`src/rtl/ro_puf_response_gen.sv`:
```
// Ring-oscillator PUF response generator: pairwise edge-count race per bit.
// Optional per-bit tie flags when ROPUF_TIE_DETECT_EN is defined.
module ro_puf_response_gen #(
  parameter int N_RO      = 8,
  parameter int SEL_W     = $clog2(N_RO),
  parameter int CNT_W     = 16,
  parameter int WINDOW    = 1024,
  parameter int RESP_BITS = 4
) (
  input  logic                 clk,
  input  logic                 rst,
  input  logic [N_RO-1:0]      ro_in,
  input  logic                 start,
  input  logic [SEL_W-1:0]     challenge,
  output logic [N_RO-1:0]      ro_enable,
  output logic                 busy,
  output logic                 done,
`ifdef ROPUF_TIE_DETECT_EN
  output logic [RESP_BITS-1:0] tie,
`endif
  output logic [RESP_BITS-1:0] response
);

  localparam int KW = (RESP_BITS > 1) ? $clog2(RESP_BITS) : 1;
  localparam int TW = $clog2(WINDOW + 4) + 1;

  typedef enum logic [2:0] {
    S_IDLE, S_SETUP, S_COUNT, S_CMP, S_DONE
  } state_t;

  state_t               r_state;
  logic [SEL_W-1:0]     r_base;
  logic [KW-1:0]        r_k;
  logic [TW-1:0]        r_tmr;
  logic [CNT_W-1:0]     r_cnt_a;
  logic [CNT_W-1:0]     r_cnt_b;
  logic [RESP_BITS-1:0] r_work;
  logic [RESP_BITS-1:0] r_resp;
  logic [N_RO-1:0]      r_en;
  logic                 r_busy;
  logic                 r_done;
  logic [N_RO-1:0]      r_s1, r_s2, r_s3;

  logic [N_RO-1:0]      w_edge;
  logic [N_RO-1:0]      w_mask_a;
  logic [N_RO-1:0]      w_mask_b;
  logic                 w_ea;
  logic                 w_eb;
  logic                 w_last;
  logic [RESP_BITS-1:0] w_work_nx;

  function automatic logic [N_RO-1:0] chan_mask(
    input logic [SEL_W-1:0] b,
    input logic [KW-1:0]    k,
    input logic             second
  );
    int unsigned idx;
    idx = (32'(b) + 32'(k) * 2 + 32'(second)) % N_RO;
    return N_RO'(1) << idx;
  endfunction

  function automatic logic [N_RO-1:0] pair_mask(
    input logic [SEL_W-1:0] b,
    input logic [KW-1:0]    k
  );
    return chan_mask(b, k, 1'b0) | chan_mask(b, k, 1'b1);
  endfunction

  assign w_edge   = r_s2 & ~r_s3;
  assign w_mask_a = chan_mask(r_base, r_k, 1'b0);
  assign w_mask_b = chan_mask(r_base, r_k, 1'b1);
  assign w_ea     = |(w_edge & w_mask_a);
  assign w_eb     = |(w_edge & w_mask_b);
  assign w_last   = (r_k == KW'(RESP_BITS - 1));

  always_comb begin
    w_work_nx      = r_work;
    w_work_nx[r_k] = (r_cnt_a > r_cnt_b);
  end

  always_ff @(posedge clk) begin
    if (!rst) begin
      r_s1 <= '0;
      r_s2 <= '0;
      r_s3 <= '0;
    end else begin
      r_s1 <= ro_in;
      r_s2 <= r_s1;
      r_s3 <= r_s2;
    end
  end

`ifdef ROPUF_TIE_DETECT_EN
  logic [RESP_BITS-1:0] r_tiew;
  logic [RESP_BITS-1:0] r_tie;
  logic [RESP_BITS-1:0] w_tie_nx;

  always_comb begin
    w_tie_nx      = r_tiew;
    w_tie_nx[r_k] = (r_cnt_a == r_cnt_b);
  end

  always_ff @(posedge clk) begin
    if (!rst) begin
      r_tiew <= '0;
      r_tie  <= '0;
    end else if (r_state == S_CMP) begin
      r_tiew <= w_tie_nx;
      if (w_last) r_tie <= w_tie_nx;
    end
  end

  assign tie = r_tie;
`endif

  // Outputs are registered so they change on the edge entering each state.
  always_ff @(posedge clk) begin
    if (!rst) begin
      r_state <= S_IDLE;
      r_base  <= '0;
      r_k     <= '0;
      r_tmr   <= '0;
      r_cnt_a <= '0;
      r_cnt_b <= '0;
      r_work  <= '0;
      r_resp  <= '0;
      r_en    <= '0;
      r_busy  <= 1'b0;
      r_done  <= 1'b0;
    end else begin
      r_done <= 1'b0;
      unique case (r_state)
        S_IDLE: begin
          if (start) begin
            r_base  <= challenge;
            r_k     <= '0;
            r_tmr   <= '0;
            r_busy  <= 1'b1;
            r_en    <= pair_mask(challenge, '0);
            r_state <= S_SETUP;
          end
        end
        S_SETUP: begin
          r_cnt_a <= '0;
          r_cnt_b <= '0;
          if (r_tmr == TW'(3)) begin
            r_tmr   <= '0;
            r_state <= S_COUNT;
          end else begin
            r_tmr <= r_tmr + 1'b1;
          end
        end
        S_COUNT: begin
          if (w_ea && r_cnt_a != '1) r_cnt_a <= r_cnt_a + 1'b1;
          if (w_eb && r_cnt_b != '1) r_cnt_b <= r_cnt_b + 1'b1;
          if (r_tmr == TW'(WINDOW - 1)) begin
            r_tmr   <= '0;
            r_en    <= '0;
            r_state <= S_CMP;
          end else begin
            r_tmr <= r_tmr + 1'b1;
          end
        end
        S_CMP: begin
          r_work <= w_work_nx;
          if (w_last) begin
            r_resp  <= w_work_nx;
            r_done  <= 1'b1;
            r_state <= S_DONE;
          end else begin
            r_k     <= r_k + 1'b1;
            r_en    <= pair_mask(r_base, r_k + 1'b1);
            r_state <= S_SETUP;
          end
        end
        S_DONE: begin
          r_busy  <= 1'b0;
          r_state <= S_IDLE;
        end
        default: r_state <= S_IDLE;
      endcase
    end
  end

  assign ro_enable = r_en;
  assign busy      = r_busy;
  assign done      = r_done;
  assign response  = r_resp;

endmodule

```
`config.mk`:
```
export PLATFORM = ihp-sg13g2
export DESIGN_NAME = ro_puf_response_gen
export DESIGN_NICKNAME = d
export VERILOG_FILES = /design/src/rtl/ro_puf_response_gen.sv
export SDC_FILE = /design/constraint.sdc
export NUM_CORES = 1
export LEC_CHECK = 0
export ABC_AREA = 1
export BUFFER_PORTS_ARGS = -buffer_cell sg13g2_buf_2
export CAP_MARGIN = 20
export CELL_PAD_IN_SITES_DETAIL_PLACEMENT = 1
export CELL_PAD_IN_SITES_GLOBAL_PLACEMENT = 2
export CORE_MARGIN = 20
export CORE_UTILIZATION = 40
export DETAILED_ROUTE_END_ITERATION = 10
export GPL_ROUTABILITY_DRIVEN = 0
export HOLD_SLACK_MARGIN = 0.05
export PLACE_DENSITY = 0.89
export SLEW_MARGIN = 10
export SYNTH_ARGS = -nofsm -noshare
export SYNTH_HDL_FRONTEND = slang
export SYNTH_SLANG_ARGS = --single-unit
```
`constraint.sdc`:
```
create_clock -name clk -period 2 [get_ports clk]
set_clock_uncertainty 0.2 [all_clocks]
set_input_delay 0.1 -clock clk [delete_from_list [all_inputs] [get_ports clk]]
set_output_delay 0.1 -clock clk [all_outputs]
set_load 0.005 [all_outputs]
```
==> flow_metrics.py, run 1 <==
metrics = {
    "floorplan": {
        "io_pins": 28,
        "fp.dieW_um": 196.5,
        "initial_core_util": 0.4151,
        "design.core.area_um2": 23590,
        "n_tap_cell": 0,
        "dieArea_um2": 38590,
        "rows": 40,
        "die_y_um": 196.5,
    },
    "sta": {
        "drv_slew": 0,
        "hold_viol": 0,
        "setup_slack_ps": -12.52,
        "setup-tns-final_ps": -23.06,
        "drv_fanout": 1,
        "finalCriticalPeriod_ps": 2013,
        "hold_ws_ps": 54.22,
        "setup_viol": 3,
        "tightestPinTransition_ps": 312.3,
        "fmax_mhz": 496.9,
        "period_share": 1.006,
        "rsz0062_at_grt": "true",
        "slew_headroom": 0.8755,
    },
    "power": {
        "switchingPower_mw": 2.212,
        "p_leak_nw": 664.8,
        "powerDensity_nw_per_um2": 601.9,
        "p_comb_frac": 0.338,
        "p_clk_frac": 0.234,
        "ir_drop_mv": 10.89,
        "internal_power_mw": 5.352,
        "seq_power_share": 0.428,
        "p_sw_frac": 0.2924,
    },
    "setup_path": {
        "startpoint_type": "flip-flop",
        "critPathMaxFanout": 8,
        "slowest_stage": "dfrbpq_2",
        "cp.required_ps": 1990,
        "endpoint_kind": "flip-flop",
        "slowest_delay_ps": 210,
        "path_class": "flip-flop to flip-flop",
        "path_cells": "nand2_2 -> nor3_2 -> nand4_1 -> nor3_2 -> nand4_1 -> nor3_2 -> nand3_1 -> nand2_2 -> nand2_2 -> buf_8 -> buf_16 -> buf_8 -> nor2_2 -> nor2_2",
        "critPathArrivalTime_ps": 2000,
    },
    "logic_synthesis": {
        "synth_cell_types": 31,
        "synth_area_per_cell_um2": 13.81,
        "synth-xor-area-share": 0.005931,
        "synth-compound-area-share": 0.08836,
        "yosys_warnings": 1,
        "ys_ff_latch": 93,
        "seq_area_frac_synth": 0.4654,
        "yosys.area_share.simple": 0.3327,
        "netlist_instances": 709,
        "synthMuxAreaShare": 0,
        "synth_area_um2": 9791,
        "synth_comb_area_leader": "simple AND/OR/NAND/NOR gates",
    },
    "run_status": {
        "outcome": "finished, violations left",
        "violations": "max-fanout violations, negative setup slack",
    },
    "route": {
        "drt_iter0_drc": 239,
        "drc_errors": 0,
        "dr_total_vias": 4966,
        "vias_per_cell": 5.346,
        "wl_per_cell_um": 21.83,
        "antenna_left": 0,
        "drt-pass1-iter-count": 4,
        "routed_wl_um": 20280,
    },
    "clock_network": {
        "clk_pin_slew_ps": 30,
        "cts_made_buffers": 17,
        "cts_tree": "done",
        "cts_sinks": 93,
        "cts-htree-levels": 4,
        "cts_buffer_depth": 2,
        "clock_latency_ps": 300,
        "root_buffer": "buf_8",
    },
    "finish": {
        "n_antenna_cell": 0,
        "final_cell_mix": "inv_1 (109), nand2_1 (96), tiehi (93)",
        "area_growth_pct": 28.35,
        "fin_cells": 929,
        "drive_gt1_frac": 0.2174,
        "fin_util": 0.5328,
        "nets": 942,
        "final_common_cell": "inv_1",
    },
    "place": {
        "placedCellCount": 856,
        "post-place-ws_ps": -58.16,
        "dp_hpwl_um": 15080,
        "portBuffers": 27,
    },
    "global_routing": {
        "grt_pass1_wl_um": 32130,
        "grt_pass1_vias": 5169,
        "grt_overflow": 0,
        "grt_max_degree": 17,
        "antenna_found_initial": 0,
        "track_usage": 0.06992,
    },
    "flow_run": {
        "max-cap-violations": 0,
    },
    "worst_hold_path": {
        "min_path_type": "flip-flop to flip-flop",
    },
}
-- state kept, by name (all words and copies together), names as in the netlist, 4 cells and up --
register,flops
r_s3,8
r_cnt_a,16
r_s1,8
r_cnt_b,16
r_tmr,12
response,4
r_s2,8
ro_enable,8
-- per-layer routing --
layer,wire (um),GRT usage,vias to the layer above
Metal5,12,0,-
Metal4,490,0.001373,4
Metal3,8154,0.1049,89
Metal2,11620,0.1823,2201
Metal1,-,-,2672
-- cell usage after synthesis (all sizes together) --
cell	number	share of area
nand2b	8	0.0074
nand2	157	0.13
a21o	1	0.0013
nand4	9	0.010
nand3	39	0.036
xnor2	3	0.0044
nor3	41	0.042
nor4	7	0.0078
nor2b	6	0.0070
and3	1	0.0013
nor2	110	0.091
dfrbpq	93	0.47
dlygate4sd2	1	0.0015
tiehi	1	0.00074
a221oi	5	0.0074
a22oi	10	0.011
buf	24	0.041
xor2	1	0.0015
o21ai	27	0.025
a21oi	47	0.044
inv	114	0.064
and2	4	0.0037
-- final cells by class --
cell class	count	area, um2
Timing Repair Buffer	133	1515
Tie cell	93	675.0
Inverter	114	638.7
Sequential cell	93	4572
Multi-Input combinational cell	476	4400
Clock buffer	17	749.3
Fill cell	1672	11020
Clock inverter	3	16.33
-- logic make-up (layout without fill, tap and decap cells) --
| group | after synthesis | in the layout |
|---|---|---|
| xor+xnor | 4 | 4 |
| compound gates | 90 | 90 |
| buf+inv | 139 | 267 |
| simple gates | 382 | 382 |
| flops | 93 | 93 |
| other cells | 1 | 93 |
-- worst max-delay path, delay by kind of cell (launching register included) --
kind | cells | cell delay [ps]
flip-flops | 1 | 210
buffers and inverters | 3 | 270
AND/OR/NAND/NOR | 11 | 1210
-- power groups by stage --
stage | Sequential (mW) | Combinational [mW] | Clock (mW)
floorplan | 3.18 | 1.55 | 0
detailed placement | 3.24 | 1.96 | 0
CTS | 3.22 | 2.01 | 1.82
global route | 3.27 | 2.81 | 1.89
global placement | 3.23 | 1.89 | 0
finish | 3.24 | 2.56 | 1.77
-- per-stage QoR --
stage          instance area (um2)  total power [mW]
2_1_floorplan                10460             4.730
3_3_place_gp                 10730             5.115
4_1_cts                      11810             7.052
5_1_grt                      12570             7.973
3_5_place_dp                 10730             5.204
6_report                     12570             7.564
-- repair_timing --
item,4_1_cts,5_1_grt
pin swaps,1,32
hold buffers,13,0
setup endpoints to repair,22,46
hold endpoints to repair,33,0
setup buffers,12,30
gates resized for setup,3,97
-- path summary, 6_finish.rpt --
kind / end / slack (ps) / startpoint / depth (start not counted)
setup / recovery: r_cnt_a[4]$_SDFFE_PN0P_ / -10 / r_cnt_a[0]$_SDFFE_PN0P_ / 14
setup reg to reg: r_cnt_a[4]$_SDFFE_PN0P_ / -10 / r_cnt_a[0]$_SDFFE_PN0P_ / 14
hold reg to reg: r_s2[0]$_SDFF_PN0_ / 50 / r_s1[0]$_SDFF_PN0_ / 2
hold / removal: r_s2[0]$_SDFF_PN0_ / 50 / r_s1[0]$_SDFF_PN0_ / 2
Power figures use the tool's default switching activity.
==> run 2: changes to the inputs <==
Settings changed: CTS_CLUSTER_SIZE set to 4, RECOVER_POWER set to 100.
==> run 2 against run 1 <==
The run still ends with max-fanout violations, negative setup slack unresolved; global-route usage unchanged; critical path depth is the same; sequential share of layout area grew 0.11 points; register-to-register slack about the same; setup slack better by 11 ps; critical endpoint unchanged.
==> flow_metrics.py, run 2 (synthesis results as in run 1) <==
metrics = {
    "run_status": {
        "outcome": "finished, violations left",
        "violations": "max-fanout violations, negative setup slack",
    },
    "route": {
        "wl_per_cell_um": 21.84,
        "vias_per_cell": 5.342,
        "drt-pass1-iter-count": 4,
        "drt_iter0_drc": 231,
        "dr_total_vias": 4963,
        "antenna_left": 0,
        "drc_errors": 0,
        "routed_wl_um": 20290,
    },
    "clock_network": {
        "clk_pin_slew_ps": 30,
        "cts_buffer_depth": 2,
        "cts_tree": "done",
        "clock_latency_ps": 300,
        "cts-htree-levels": 4,
        "root_buffer": "buf_8",
        "cts_made_buffers": 17,
        "cts_sinks": 93,
    },
    "finish": {
        "final_cell_mix": "inv_1 (110), nand2_1 (96), tiehi (93)",
        "final_common_cell": "inv_1",
        "drive_gt1_frac": 0.1970,
        "area_growth_pct": 27.98,
        "final_cell_area_um2": 12530,
        "n_antenna_cell": 0,
        "n_fill_cell": 1677,
        "nets": 942,
        "reg_top3": "r_cnt_a: 16 flops, r_cnt_b: 16 flops, r_tmr: 12 flops",
    },
    "setup_path": {
        "cp-startpoint": "r_cnt_a[0]$_SDFFE_PN0P_",
        "r2r-start": "r_cnt_a[0]$_SDFFE_PN0P_",
        "path_class": "flip-flop to flip-flop",
        "critPathMaxFanout": 8,
        "endpoint_kind": "flip-flop",
        "startpoint_type": "flip-flop",
        "critPathArrivalTime_ps": 1990,
        "ff2ff_setup_slack_ps": -1,
        "cp.required_ps": 1990,
    },
    "power": {
        "ir_drop_mv": 10.80,
        "p_leak_nw": 665.3,
        "powerDensity_nw_per_um2": 601.8,
    },
    "global_routing": {
        "grt_max_degree": 17,
        "track_usage": 0.06992,
        "grt_pass1_vias": 5169,
        "grt_overflow": 0,
        "grt_pass1_wl_um": 32130,
        "antenna_found_initial": 0,
    },
    "sta": {
        "drv_slew": 0,
        "setup_viol": 1,
        "tightestPinTransition_ps": 312.5,
        "drv_fanout": 1,
        "slew_headroom": 0.8754,
        "rsz0062_at_grt": "true",
        "hold_viol": 0,
        "period_share": 1.001,
        "finalCriticalPeriod_ps": 2001,
        "setup_slack_ps": -1.032,
        "fmax_mhz": 499.7,
    },
    "flow_run": {
        "max-cap-violations": 0,
    },
    "place": {
        "dp_hpwl_um": 15080,
        "portBuffers": 27,
        "post-place-ws_ps": -58.16,
        "placed_area_um2": 10730,
    },
    "floorplan": {
        "fp.dieW_um": 196.5,
        "design.core.area_um2": 23590,
        "die_y_um": 196.5,
        "io_pins": 28,
        "n_tap_cell": 0,
        "rows": 40,
        "dieArea_um2": 38590,
        "initial_core_util": 0.4151,
    },
    "worst_hold_path": {
        "min_path_type": "flip-flop to flip-flop",
        "worstHoldStart": "r_s1[0]$_SDFF_PN0_",
    },
}
==> run 2: cell types whose count changed in the layout (fill, tap and decap cells not counted) <==
cell,previous run,this run
nor2_1,73,74
buf_2,35,18
buf_1,68,85
inv_2,7,6
nor2_2,37,36
inv_1,109,110
==> run 2: metrics by stage <==
step / utilization / cells / hold slack (ps) / setup TNS [ps] / power, mW
6_report: 0.5312 / 929 / 54.21 / -1.032 / 7.540
5_1_grt: 0.5312 / 929 / 67.85 / -3692 / 7.957
4_1_cts: 0.5006 / 901 / 55.67 / 0 / 7.052
3_5_place_dp: 0.4548 / 856 / 47.47 / -348.6 / 5.204
3_3_place_gp: 0.4548 / 856 / 43.01 / -48.19 / 5.115
2_1_floorplan: - / 801 / -16.87 / 0 / 4.730
==> run 2: area by class of cell <==
class,instances,area [um2],area share
clock buffer,17,749.3,0.05980
clock inverter,3,16.33,0.001303
inverter,114,636.9,0.05083
multi-input combinational,476,4396,0.3509
sequential,93,4572,0.3649
tie,93,675.0,0.05387
timing repair buffer,133,1484,0.1184
==> run 2: report_power, final <==
part | internal, mW | total, mW | switching (mW)
clock | 1.20 | 1.77 | 0.567
sequential | 3.02 | 3.23 | 0.210
combinational | 1.11 | 2.54 | 1.43
total | 5.34 | 7.54 | 2.20
==> run 2: what timing repair did <==
item / CTS / global route
hold endpoints to repair: 33 / 0
hold buffers: 13 / 0
pin swaps: 1 / 32
gates resized for setup: 3 / 97
setup endpoints to repair: 22 / 46
setup buffers: 12 / 30
==> run 2: final timing paths <==
kind / endpoint / cells past startpoint
setup / recovery: r_cnt_a[4]$_SDFFE_PN0P_ / 14
hold / removal: r_s2[0]$_SDFF_PN0_ / 2
setup reg to reg: r_cnt_a[4]$_SDFFE_PN0P_ / 14
hold reg to reg: r_s2[0]$_SDFF_PN0_ / 2
==> run 2: per-layer routing <==
layer,global-route usage,routed length [um],vias to the layer above
Metal1,-,-,2670
Metal2,0.1823,11440,2184
Metal3,0.1049,8172,109
Metal4,0.001373,676,0
Metal5,0,0,-
==> run 2: critical path, stage by stage (launching register included) <==
cell and delay (ps):
dfrbpq_2 210, nand2_2 80, nor3_2 120, nand4_1 180, nor3_2 140, nand4_1 210
nor3_2 150, nand3_1 130, nand2_2 60, nand2_2 60, buf_8 110, buf_16 90
buf_8 70, nor2_2 50, nor2_2 30
